===== src/rtl/serial_frame_ctrl_pkg.sv =====
// Shared encodings for the serial frame sequencer: FSM states, counter widths
// and the bundle of registered strobes the controller drives.
package serial_pkg;

  localparam int FRAME_CNT_W = 16;
  localparam int GAP_CNT_W   = 4;

  typedef enum logic [1:0] {
    ST_IDLE  = 2'd0,
    ST_SHIFT = 2'd1,
    ST_GAP   = 2'd2
  } state_e;

  typedef struct packed {
    logic in_ready;
    logic ser_en;
    logic frame_start;
    logic busy;
    logic done;
  } strb_t;

  localparam strb_t STRB_RST = '{in_ready: 1'b1, default: 1'b0};

endpackage


===== src/rtl/serial_frame_ctrl_shift_reg_ple.sv =====
// Parallel-load shift chain with enable and selectable shift direction.
// The head bit is a flop output; zeros fill in behind the data.
module shift_reg_ple #(
  parameter int WIDTH     = 8,
  parameter bit MSB_FIRST = 1'b1
) (
  input  logic             clk,
  input  logic             reset,
  input  logic             i_clr,
  input  logic             i_load,
  input  logic             i_en,
  input  logic [WIDTH-1:0] i_data,
  output logic             o_head
);

  logic [WIDTH-1:0] r_q;
  logic [WIDTH-1:0] w_shifted;

  generate
    if (MSB_FIRST) begin : g_msb
      assign w_shifted = {r_q[WIDTH-2:0], 1'b0};
      assign o_head    = r_q[WIDTH-1];
    end else begin : g_lsb
      assign w_shifted = {1'b0, r_q[WIDTH-1:1]};
      assign o_head    = r_q[0];
    end
  endgenerate

  // Clear beats load so an abort always leaves the line quiet.
  always_ff @(posedge clk or posedge reset) begin
    if (reset)       r_q <= '0;
    else if (i_clr)  r_q <= '0;
    else if (i_load) r_q <= i_data;
    else if (i_en)   r_q <= w_shifted;
  end

endmodule


===== src/rtl/serial_frame_ctrl.sv =====
// Frame sequencer: accepts a parallel word, shifts it out one bit per clock,
// then inserts an idle gap. All strobes are registered.
module serial_frame_ctrl
  import serial_pkg::*;
#(
  parameter int WIDTH     = 8,
  parameter int GAP       = 1,
  parameter bit MSB_FIRST = 1'b1
) (
  input  logic                   clk,
  input  logic                   reset,
  input  logic                   i_in_valid,
  input  logic [WIDTH-1:0]       i_in_data,
  output logic                   o_in_ready,
  input  logic                   i_abort,
  output logic                   o_ser_out,
  output logic                   o_ser_en,
  output logic                   o_frame_start,
  output logic                   o_busy,
  output logic                   o_done,
  output logic [FRAME_CNT_W-1:0] o_frames_sent
);

  localparam int CNT_W = $clog2(WIDTH);
  localparam logic [CNT_W-1:0]     LAST_BIT = CNT_W'(WIDTH - 1);
  localparam logic [GAP_CNT_W-1:0] LAST_GAP = (GAP > 0) ? GAP_CNT_W'(GAP - 1) : '0;

  state_e                 r_state, w_state_nxt;
  logic [CNT_W-1:0]       r_bit_cnt, w_bit_cnt_nxt;
  logic [GAP_CNT_W-1:0]   r_gap_cnt, w_gap_cnt_nxt;
  logic [FRAME_CNT_W-1:0] r_frames, w_frames_nxt;
  strb_t                  r_strb, w_strb_nxt;
  logic                   w_load, w_shift, w_clr;

  always_ff @(posedge clk or posedge reset) begin
    if (reset) begin
      r_state   <= ST_IDLE;
      r_bit_cnt <= '0;
      r_gap_cnt <= '0;
      r_frames  <= '0;
      r_strb    <= STRB_RST;
    end else begin
      r_state   <= w_state_nxt;
      r_bit_cnt <= w_bit_cnt_nxt;
      r_gap_cnt <= w_gap_cnt_nxt;
      r_frames  <= w_frames_nxt;
      r_strb    <= w_strb_nxt;
    end
  end

  always_comb begin
    w_state_nxt   = r_state;
    w_bit_cnt_nxt = r_bit_cnt;
    w_gap_cnt_nxt = r_gap_cnt;
    w_frames_nxt  = r_frames;
    w_strb_nxt    = '0;
    w_load        = 1'b0;
    w_shift       = 1'b0;
    w_clr         = 1'b0;
    case (r_state)
      ST_IDLE: begin
        // abort in IDLE suppresses acceptance
        if (r_strb.in_ready && i_in_valid && !i_abort) begin
          w_load                 = 1'b1;
          w_state_nxt            = ST_SHIFT;
          w_bit_cnt_nxt          = '0;
          w_strb_nxt.ser_en      = 1'b1;
          w_strb_nxt.frame_start = 1'b1;
        end
      end
      ST_SHIFT: begin
        if (i_abort) begin
          w_clr         = 1'b1;
          w_bit_cnt_nxt = '0;
          w_state_nxt   = ST_IDLE;
        end else begin
          w_shift = 1'b1;
          if (r_bit_cnt == LAST_BIT) begin
            w_bit_cnt_nxt   = '0;
            w_gap_cnt_nxt   = '0;
            w_frames_nxt    = r_frames + 1'b1;
            w_strb_nxt.done = 1'b1;
            w_state_nxt     = (GAP > 0) ? ST_GAP : ST_IDLE;
          end else begin
            w_bit_cnt_nxt     = r_bit_cnt + 1'b1;
            w_strb_nxt.ser_en = 1'b1;
          end
        end
      end
      ST_GAP: begin
        if (i_abort || r_gap_cnt == LAST_GAP) begin
          w_gap_cnt_nxt = '0;
          w_state_nxt   = ST_IDLE;
        end else begin
          w_gap_cnt_nxt = r_gap_cnt + 1'b1;
        end
      end
      default: w_state_nxt = ST_IDLE;
    endcase
    w_strb_nxt.busy     = (w_state_nxt != ST_IDLE);
    w_strb_nxt.in_ready = (w_state_nxt == ST_IDLE);
  end

  shift_reg_ple #(
    .WIDTH    (WIDTH),
    .MSB_FIRST(MSB_FIRST)
  ) u_chain (
    .clk   (clk),
    .reset (reset),
    .i_clr (w_clr),
    .i_load(w_load),
    .i_en  (w_shift),
    .i_data(i_in_data),
    .o_head(o_ser_out)
  );

  assign o_in_ready    = r_strb.in_ready;
  assign o_ser_en      = r_strb.ser_en;
  assign o_frame_start = r_strb.frame_start;
  assign o_busy        = r_strb.busy;
  assign o_done        = r_strb.done;
  assign o_frames_sent = r_frames;

endmodule

===== config.mk =====
export PLATFORM = asap7
export DESIGN_NAME = serial_frame_ctrl
export DESIGN_NICKNAME = d
export VERILOG_FILES = /design/src/rtl/serial_frame_ctrl_pkg.sv /design/src/rtl/serial_frame_ctrl_shift_reg_ple.sv /design/src/rtl/serial_frame_ctrl.sv
export SDC_FILE = /design/constraint.sdc
export NUM_CORES = 1
export LEC_CHECK = 0
export BUFFER_PORTS_ARGS = -buffer_cell BUFx2_ASAP7_75t_R
export CORE_MARGIN = 1.2
export CORE_UTILIZATION = 40
export CORNER = BC
export DETAILED_ROUTE_END_ITERATION = 10
export PLACE_DENSITY = 0.61
export SETUP_SLACK_MARGIN = 10.0
export SYNTH_ARGS = -nofsm -noshare
export SYNTH_HDL_FRONTEND = slang
export SYNTH_HIERARCHICAL = 1
export SYNTH_MINIMUM_KEEP_SIZE = 0
export SYNTH_SLANG_ARGS = --single-unit
export TNS_END_PERCENT = 20

===== constraint.sdc =====
# times in ps, capacitances in fF
create_clock -name clk -period 260 [get_ports clk]
set_clock_uncertainty 15 [all_clocks]
set_input_delay 26 -clock clk [delete_from_list [all_inputs] [get_ports clk]]
set_output_delay 26 -clock clk [all_outputs]
set_load 0.5 [all_outputs]

==> results of run 1 <==
[cells by family after synthesis]
family                    count (synthesis)  synth area share [%]
and+or+nand+nor                          60                  20.0
AOI/OAI and AO/OA                        32                  12.3
xor gates and xnor gates                 14                  8.35
buffers and inverters                    45                  9.08
DFF                                      37                  49.9
other                                     2                 0.311
[per-stage QoR]
step | hold slack [ps] | total power [mW]
floorplan | 8.27 | 0.350
global placement | 22.9 | 0.372
detailed placement | 23.3 | 0.373
CTS | 3.10 | 0.535
global route | 3.08 | 0.551
finish | 3.71 | 0.531
[cells in the final DEF, fill, tap and decap left out, drive strengths merged, types with 2 or more instances in the layout]
| cell | synthesis | final |
|---|---|---|
| XNOR2 | 14 | 14 |
| INV | 38 | 38 |
| OR3 | 11 | 11 |
| NOR2 | 8 | 8 |
| TIEHI | 2 | 37 |
| OA211 | 5 | 5 |
| AND4 | 2 | 2 |
| OR2 | 2 | 2 |
| AND3 | 6 | 6 |
| AO221 | 2 | 2 |
| AO21 | 15 | 15 |
| DFFASRHQN | 37 | 37 |
| OAI21 | 6 | 6 |
| NAND2 | 9 | 9 |
| OR4 | 14 | 14 |
| BUF | 7 | 67 |
| OR5 | 2 | 2 |
| AND2 | 5 | 5 |
[synthesized netlist by cell type (5+ instances only)]
cell type and number:
OR3x1 11, AND2x2 5, INVx1 37, OA211x2 5, NOR2x1 7, AO21x2 5
OR4x1 14, AND3x1 6, OAI21x1 6, XNOR2x1 7, NAND2x1 9, XNOR2x2 7
AO21x1 10, DFFASRHQNx1 37
[layer usage]
metal  routed length, um  GRT usage, %  up-vias
M1                     -             -      762
M2                   192          12.4     1091
M3                   253          11.4       90
M4                    44          2.27       21
M5                    18          2.09        0
M6                     0             0        0
M7                     0             0        -
[path summary, 6_finish.rpt]
| kind | startpoint | depth (start not counted) | slack (ps) | end |
|---|---|---|---|---|
| max | r_bit_cnt[0] | 5 | 32 | o_frames_sent[11] |
| min | reset | 4 | 4 | u_chain/r_q[1] |
| max reg2reg | r_bit_cnt[0] | 5 | 32 | o_frames_sent[11] |
| min reg2reg | r_gap_cnt[3] | 1 | 29 | r_gap_cnt[3] |
| max in group asynchronous | reset | 5 | 161 | o_in_ready |
| min in group clk | i_in_data[5] | 4 | 5 | u_chain/r_q[5] |
[flip-flops by register name (all words and copies together), names as in the netlist]
name / cells
o_busy: 1
o_done: 1
o_frame_start: 1
o_frames_sent: 16
o_in_ready: 1
r_bit_cnt: 3
r_gap_cnt: 4
r_state: 2
u_chain/r_q: 8
[worst min-delay path: cells and delay by family]
family	cells	cell delay, ps
buffers and inverters	4	57
[repair_timing]
| action | CTS | global route |
|---|---|---|
| hold endpoints to repair | 27 | 0 |
| resized for setup | 0 | 0 |
| hold buffers | 19 | 0 |
[power breakdown]
| group | internal (mW) | leakage [nW] | switching [mW] |
|---|---|---|---|
| combinational | 0.0753 | 12.2 | 0.0618 |
| clock | 0.0863 | 0.750 | 0.0707 |
| sequential | 0.208 | 4.20 | 0.0295 |
[layout make-up]
class,count,area (um^2)
Multi-Input combinational cell,106,11.4
Tap cell,60,1.75
Fill cell,380,31.4
Clock buffer,8,0.948
Timing Repair Buffer,59,4.52
Tie cell,37,1.62
Sequential cell,37,14.0
Inverter,38,1.68
==> impl_metrics.csv, run 1 <==
group,metric,value,unit
timing,timing.final.crit_share,87.6,%
timing,grt_setup_unrepaired,"false",
min_path,hold_path.class,"in2async",
synth,syn_area,28.1,um^2
clock_network,cts_buffers,5,
clock_network,ctsHtreeMaxLevel,2,
setup_path,slowest_stage,"DFFASRHQNx1",
setup_path,crit_required,271,ps
final_layout,fin_cells,345,
routing,ant_nets,0,
grt,grt_overflow,0,
final_layout,drive_above_1_share,33.3,%
setup_path,crit_family,"simple AND/OR/NAND/NOR gates",
timing,setup_ws,32.2,ps
clock_network,cts_setup_buffers,0,
synth,synth.yosys.seq_area_share,49.9,%
placement,hpwl,382,um
setup_path,crit_path_max_fanout,9,
setup_path,cpPeakStageDelay,55,ps
setup_path,arrival,238,ps
routing,vias,1964,
grt,grt_pass1_vias,1893,
setup_path,crit_buf_inv,1,
timing,clock.fmax,4.39,GHz
die,row_count,30,
timing,relSlewSlack,77.8,%
clock_network,cts_buffer_depth,2,
synth,synth_cell_types,30,
die,ioPinCount,34,
placement,placed_cells,318,
routing,wl_per_cell,1.47,um
placement,gp_congestion,0.510,
grt,grtUsageTotal,5.76,%
grt,grt_start_max_net_pins,21,
synth,netlist.top_cell.by_area,"DFFASRHQNx1",
routing,drc,0,
synth,synth_flop_cell,"DFFASRHQNx1",
synth,ys_ff_latch,37,
placement,port_buffers,33,
setup_path,worstPathCellList,"OR3x1 -> OR4x1 -> BUFx6f -> OR5x1 -> XNOR2x1",
timing,slew_violations,0,
die,core_area,67.4,um^2
pwr,peakVddDrop,0.00327,V
routing,drtIter0Drc,62,
synth,syn_area_per_cell,0.148,um^2
timing,finalCriticalPeriod,228,ps
die,chipWidth,10.8,um
synth,synth_area_leaders,"DFFASRHQNx1 (50%), INVx1 (5.8%), OR4x1 (5.1%)",
synth,synth_warnings,33,
placement,place_area,33.7,um^2
setup_path,critPathCaptureType,"register",
status,status,"finished clean",
routing,vias_per_cell,5.69,
die,start_util,41.7,%
routing,drt-total-wl,507,um
final_layout,diodes,0,
flow_run,maxCapViolCount,0,
setup_path,cp-start-kind,"register",
final_layout,area_growth,28.0,%
die,die_y,10.8,um
grt,grt_pass1_wl,857,um
setup_path,worstSetupPathType,"reg2reg",
timing,setup_viol,0,
final_layout,nNetsFinal,296,
synth,netlist_instances,190,
clock_network,cts.reportedPaths.clkPinSlew,26,ps
clock_network,ctsRootBufferMaster,"BUFx2",
placement,place_ws,35.2,ps
timing,hold_viol_final,0,
final_layout,fin_util,53.4,%
pwr,power_density,14800,nW/um^2
final_layout,final_cell_area,36.0,um^2
die,die-area,116,um^2
routing,drt_first_pass_iters,4,
clock_network,cts_tree,"built",
clock_network,clock-sinks,37,
synth,synthArstFlopShare,100,%
clock_network,clk_latency,39,ps
pwr,p_leak,17.1,nW
timing,worstMarginPinSlew,71.0,ps
timing,fin_setup_tns,0,ps
synth,synth_largest_type_area_fraction,49.9,%
(Power assumes the default switching activity.)
==> inputs of run 2 (changes only) <==
--- a/config.mk
+++ b/config.mk
@@ -9,6 +9,6 @@
 export CORE_MARGIN = 1.2
-export CORE_UTILIZATION = 40
+export CORE_UTILIZATION = 50
 export CORNER = BC
 export DETAILED_ROUTE_END_ITERATION = 10
-export PLACE_DENSITY = 0.61
+export PLACE_DENSITY = 0.73
 export SETUP_SLACK_MARGIN = 10.0
==> constraint.sdc (replaced) <==
# times in ps, capacitances in fF
create_clock -name clk -period 260 [get_ports clk]
set_clock_uncertainty 15 [all_clocks]
set_input_delay 39 -clock clk [delete_from_list [all_inputs] [get_ports clk]]
set_output_delay 39 -clock clk [all_outputs]
set_load 0.5 [all_outputs]
==> run 2 against run 1 <==
Cell count decreased by 5.5%. Register-to-register slack gained 4 ps. Non-clock buffer count decreased by 12. Global-route usage is 0.25 points higher. Clock-buffer cell count down 1. Maximum frequency increased by 2.0%. Clock power decreased by 27%. Core utilization increased by 10 points. First-iteration DRC count decreased by 65%. Die area shrank 16%. Via count is 3.2% lower. Sequential share of layout area rose by 1.7 points.
==> impl_metrics.csv, run 2 (same netlist as run 1, synthesis figures left out) <==
group,metric,value,unit
status,status,"finished clean",
pwr,power_frac_clock,23.7,%
grt,top_usage_layer,"M2",
final_layout,diodes,0,
pwr,p_leak,15.9,nW
setup_path,worstPathCellList,"OR3x1 -> OR4x1 -> BUFx3 -> OR5x1 -> XNOR2x1",
die,chipWidth,9.90,um
die,row_count,27,
timing,clock.fmax,4.48,GHz
routing,drt-total-wl,457,um
pwr,seqPwrFrac,49.0,%
setup_path,crit_start,"r_bit_cnt[0]",
pwr,power_density,14100,nW/um^2
pwr,power_frac_comb,27.3,%
final_layout,drive_above_1_share,30.1,%
routing,drt_first_pass_iters,4,
clock_network,cts.reportedPaths.clkPinSlew,23,ps
timing,worstMarginPinSlew,51.1,ps
clock_network,cts_buffers,5,
setup_path,crit_path_max_fanout,13,
placement,hpwl,347,um
setup_path,cp-start-kind,"register",
die,die_y,9.90,um
final_layout,final_cell_mix,"BUFx2 (47), INVx1 (37), DFFASRHQNx1 (37), TIEHIx1 (37), OR4x1 (14)",
flow_run,maxCapViolCount,0,
die,ioPinCount,34,
setup_path,reg2regPathDepth,5,
clock_network,cts_tree,"built",
grt,use_m4,2.38,%
placement,gp_congestion,0.546,
pwr,power,0.485,mW
setup_path,arrival,233,ps
timing,grt_setup_unrepaired,"false",
setup_path,critPathCaptureType,"register",
grt,grt_pass1_vias,1753,
clock_network,cts_buffer_depth,2,
setup_path,slowest_stage,"DFFASRHQNx1",
timing,timing.final.crit_share,85.9,%
min_path,hold_path.class,"in2reg",
routing,wl_per_cell,1.40,um
final_layout,largest_reg_flops,16,
routing,drtIter0Drc,22,
timing,slew_violations,0,
setup_path,crit_family,"simple AND/OR/NAND/NOR gates",
grt,grt_overflow,0,
placement,port_buffers,33,
die,die-area,98.0,um^2
routing,vias_per_cell,5.83,
clock_network,clk_latency,38,ps
pwr,netSwitchingPower,0.157,mW
grt,grt_start_max_net_pins,23,
final_layout,area_growth,22.6,%
min_path,hold_depth,3,
pwr,switching_share,32.3,%
setup_path,crit_buf_inv,1,
min_path,min_from,"i_in_data[5]",
pwr,peakVddDrop,0.00288,V
setup_path,timing.rr.start,"r_bit_cnt[0]",
setup_path,crit_required,270,ps
routing,drc,0,
pwr,intPower,0.328,mW
clock_network,ctsHtreeMaxLevel,2,
setup_path,ff2ff_setup_slack,37,ps
timing,hold_slack,5.36,ps
grt,grt_pass1_wl,766,um
final_layout,layout_commonest_cell,"BUFx2",
die,core_area,54.3,um^2
timing,finalCriticalPeriod,223,ps
clock_network,cts_setup_buffers,0,
timing,relSlewSlack,84.0,%
setup_path,worstSetupPathType,"reg2reg",
timing,setup_viol,0,
setup_path,cpPeakStageDelay,55,ps
routing,ant_nets,0,
timing,hold_viol_final,0,
clock_network,clock-sinks,37,
final_layout,fin_cells,326,
timing,fin_setup_tns,0,ps
grt,grtUsageTotal,6.01,%
final_layout,nNetsFinal,284,
min_path,holdPathEnd,"u_chain/r_q[5]",
placement,placed_cells,311,
clock_network,ctsRootBufferMaster,"BUFx2",
grt,grt_use_m2,13.4,%
routing,vias,1902,
setup_path,timing.rr.end,"o_frames_sent[11]",
die,start_util,51.7,%
grt,grtUsagem3,11.3,%
==> run 2: worst register-to-register path: stages (launching register included) <==
cell,delay (ps)
DFFASRHQNx1,55
OR3x1,28
OR4x1,36
BUFx3,25
OR5x1,43
XNOR2x1,10
==> run 2: final cells by class <==
class,instances,area [um^2]
Clock buffer,7,0.612
Sequential cell,37,14.0
Tap cell,54,1.57
Tie cell,37,1.62
Multi-Input combinational cell,106,11.4
Timing Repair Buffer,47,3.51
Fill cell,326,19.9
Inverter,38,1.68
==> run 2: power groups by stage <==
stage | combinational [mW] | sequential, mW | clock, mW
final | 0.132 | 0.238 | 0.115
after global routing | 0.139 | 0.240 | 0.122
after CTS | 0.133 | 0.238 | 0.116
after detailed placement | 0.129 | 0.243 | 0
after global placement | 0.129 | 0.243 | 0
after floorplan | 0.110 | 0.240 | 0
==> run 2: worst max path at each step <==
| stage | end | slack, ps | cells after the start |
|---|---|---|---|
| finish | o_frames_sent[11] | 37 | 5 |
| global route | o_frames_sent[11] | 35 | 5 |
| CTS | o_frames_sent[11] | 39 | 5 |
| detailed placement | o_frames_sent[11] | 43 | 5 |
| global placement | o_frames_sent[11] | 45 | 5 |
| floorplan | o_frames_sent[15] | 51 | 5 |
==> run 2: metal layers <==
metal | vias to the layer above | share of wire (%) | routed length, um
M5 | 0 | 4.8 | 22
M6 | 0 | 0 | 0
M4 | 22 | 8.5 | 39
M7 | - | 0 | 0
M3 | 106 | 47 | 213
M1 | 738 | - | -
M2 | 1036 | 40 | 182
==> run 2: timing repair <==
| action | CTS | global route |
|---|---|---|
| hold buffers | 8 | 0 |
| hold endpoints to repair | 22 | 0 |
| gates resized for setup | 0 | 0 |
==> run 2: stage by stage <==
step	util (%)	cell area, um^2	worst slack [ps]
floorplan	-	29.6	51.0
global placement	61.2	33.3	44.7
detailed placement	61.2	33.3	43.0
CTS	63.4	34.5	39.2
global route	63.4	34.5	35.4
finish	63.4	34.5	36.7
==> inputs of run 3 (changes only) <==
Settings changed: ABC_CLOCK_PERIOD_IN_PS set to 260, CTS_BUF_LIST set to BUFx8_ASAP7_75t_R.
==> run 3 against run 2 <==
Critical path depth unchanged. Hold slack worse by 2.9 ps. Core utilization shrank 0.054 points. Clock power rose by 51%. Via count down 2.8%. Combinational power about the same. Critical endpoint unchanged. Highest routed layer unchanged.
==> impl_metrics.csv, run 3 (same netlist as run 1, synthesis figures left out) <==
group,metric,value,unit
status,status,"finished clean",
timing,hold_viol_final,0,
clock_network,ctsHtreeMaxLevel,2,
final_layout,final_cell_area,34.4,um^2
min_path,hold_path.class,"in2reg",
final_layout,layout_commonest_cell,"INVx1",
setup_path,timing.rr.start,"r_bit_cnt[0]",
grt,grt_pass1_vias,1728,
clock_network,clock-sinks,37,
routing,drtIter0Drc,24,
timing,setup_viol,0,
timing,finalCriticalPeriod,222,ps
setup_path,cp-start-kind,"register",
pwr,power,0.543,mW
timing,relSlewSlack,84.0,%
setup_path,reg2regPathDepth,5,
routing,ant_nets,0,
final_layout,fin_cells,319,
timing,fin_setup_tns,0,ps
timing,worstMarginPinSlew,51.1,ps
grt,grt_start_max_net_pins,23,
die,core_area,54.3,um^2
setup_path,cpPeakStageDelay,52,ps
setup_path,ff2ff_setup_slack,38,ps
setup_path,worstSetupPathType,"reg2reg",
setup_path,arrival,228,ps
clock_network,cts.reportedPaths.clkPinSlew,11,ps
die,start_util,51.7,%
flow_run,maxCapViolCount,0,
timing,setup_ws,38.0,ps
routing,wl_per_cell,1.42,um
routing,drt_first_pass_iters,3,
final_layout,drive_above_1_share,27.9,%
placement,place_ws,43.0,ps
timing,timing.final.crit_share,85.4,%
pwr,power_density,15800,nW/um^2
die,row_count,27,
setup_path,crit_family,"simple AND/OR/NAND/NOR gates",
setup_path,slowest_stage,"DFFASRHQNx1",
grt,grtUsageTotal,5.99,%
routing,vias,1848,
clock_network,clk_latency,36,ps
routing,drc,0,
placement,port_buffers,33,
timing,clock.fmax,4.50,GHz
routing,drt-total-wl,453,um
die,ioPinCount,34,
setup_path,crit_buf_inv,1,
timing,hold_slack,2.46,ps
clock_network,cts_buffers,5,
final_layout,largest_reg_flops,16,
final_layout,fin_util,63.4,%
final_layout,diodes,0,
final_layout,final_cell_mix,"INVx1 (38), DFFASRHQNx1 (37), TIEHIx1 (37), BUFx2 (34), OR4x1 (14)",
placement,gp_congestion,0.546,
final_layout,fill_cells,320,
clock_network,ctsResizeCount,0,
timing,grt_setup_unrepaired,"false",
die,chipWidth,9.90,um
die,die_y,9.90,um
clock_network,cts_buffer_depth,2,
min_path,min_from,"i_in_data[0]",
setup_path,critPathCaptureType,"register",
placement,placed_cells,311,
clock_network,ctsRootBufferMaster,"BUFx8",
final_layout,area_growth,22.5,%
min_path,holdPathEnd,"u_chain/r_q[0]",
pwr,peakVddDrop,0.00359,V
placement,hpwl,347,um
placement,place_area,33.3,um^2
setup_path,crit_path_max_fanout,13,
clock_network,cts_tree,"built",
min_path,hold_depth,3,
pwr,p_leak,16.1,nW
clock_network,cts_setup_buffers,0,
setup_path,timing.rr.end,"o_frames_sent[11]",
die,die-area,98.0,um^2
grt,grt_overflow,0,
grt,grt_pass1_wl,756,um
setup_path,worstPathCellList,"OR3x1 -> OR4x1 -> BUFx3 -> OR5x1 -> XNOR2x1",
routing,vias_per_cell,5.79,
setup_path,crit_required,266,ps
final_layout,nNetsFinal,277,
timing,slew_violations,0,
## run 3: changes by cell type in the layout (fill, tap and decap cells not counted)
cell   previous run  this run
BUFx2            47        34
BUFx8             1         6
INVx1            37        38
## run 3: how the worst max path moves through the flow
stage | depth (start not counted) | to | slack, ps | from
after CTS | 5 | o_frames_sent[11] | 41 | r_bit_cnt[0]
after global routing | 5 | o_frames_sent[11] | 37 | r_bit_cnt[0]
after detailed placement | 5 | o_frames_sent[11] | 43 | r_bit_cnt[0]
final | 5 | o_frames_sent[11] | 38 | r_bit_cnt[0]
after global placement | 5 | o_frames_sent[11] | 45 | r_bit_cnt[0]
after floorplan | 5 | o_frames_sent[15] | 51 | r_bit_cnt[0]
## run 3: area by class of cell
cell class / instances / area [um^2] / area share, %
clock buffers: 6 / 1.05 / 3.05
clock inverters: 1 / 0.0437 / 0.127
inverters: 38 / 1.68 / 4.87
multi-input cells: 106 / 11.4 / 33.2
flip-flops and latches: 37 / 14.0 / 40.7
well taps: 54 / 1.57 / 4.57
tie cells: 37 / 1.62 / 4.70
repair buffers: 40 / 3.00 / 8.72
## run 3: timing repair
action	CTS	global route
hold buffers	1	0
endpoints found under the hold margin	15	0
endpoints found under the setup margin	0	0
## run 3: power by group
group          leakage, nW  total, mW  internal [mW]  switching, mW
combinational         11.0      0.130         0.0704         0.0594
clock                0.930      0.174          0.105         0.0690
sequential            4.20      0.239          0.210         0.0298
## run 3: per-layer routing
| layer | vias up | GRT usage [%] | routed length (um) |
|---|---|---|---|
| M5 | 0 | 2.78 | 24 |
| M6 | 0 | 0 | 0 |
| M3 | 91 | 11.0 | 210 |
| M4 | 20 | 2.38 | 34 |
| M7 | - | 0 | 0 |
| M2 | 1013 | 13.4 | 183 |
| M1 | 724 | - | - |
## run 3: tightest hold or removal path, cell delays in order
cell and delay, ps:
BUFx2 11, NAND2x1 7, AOI21x1 7
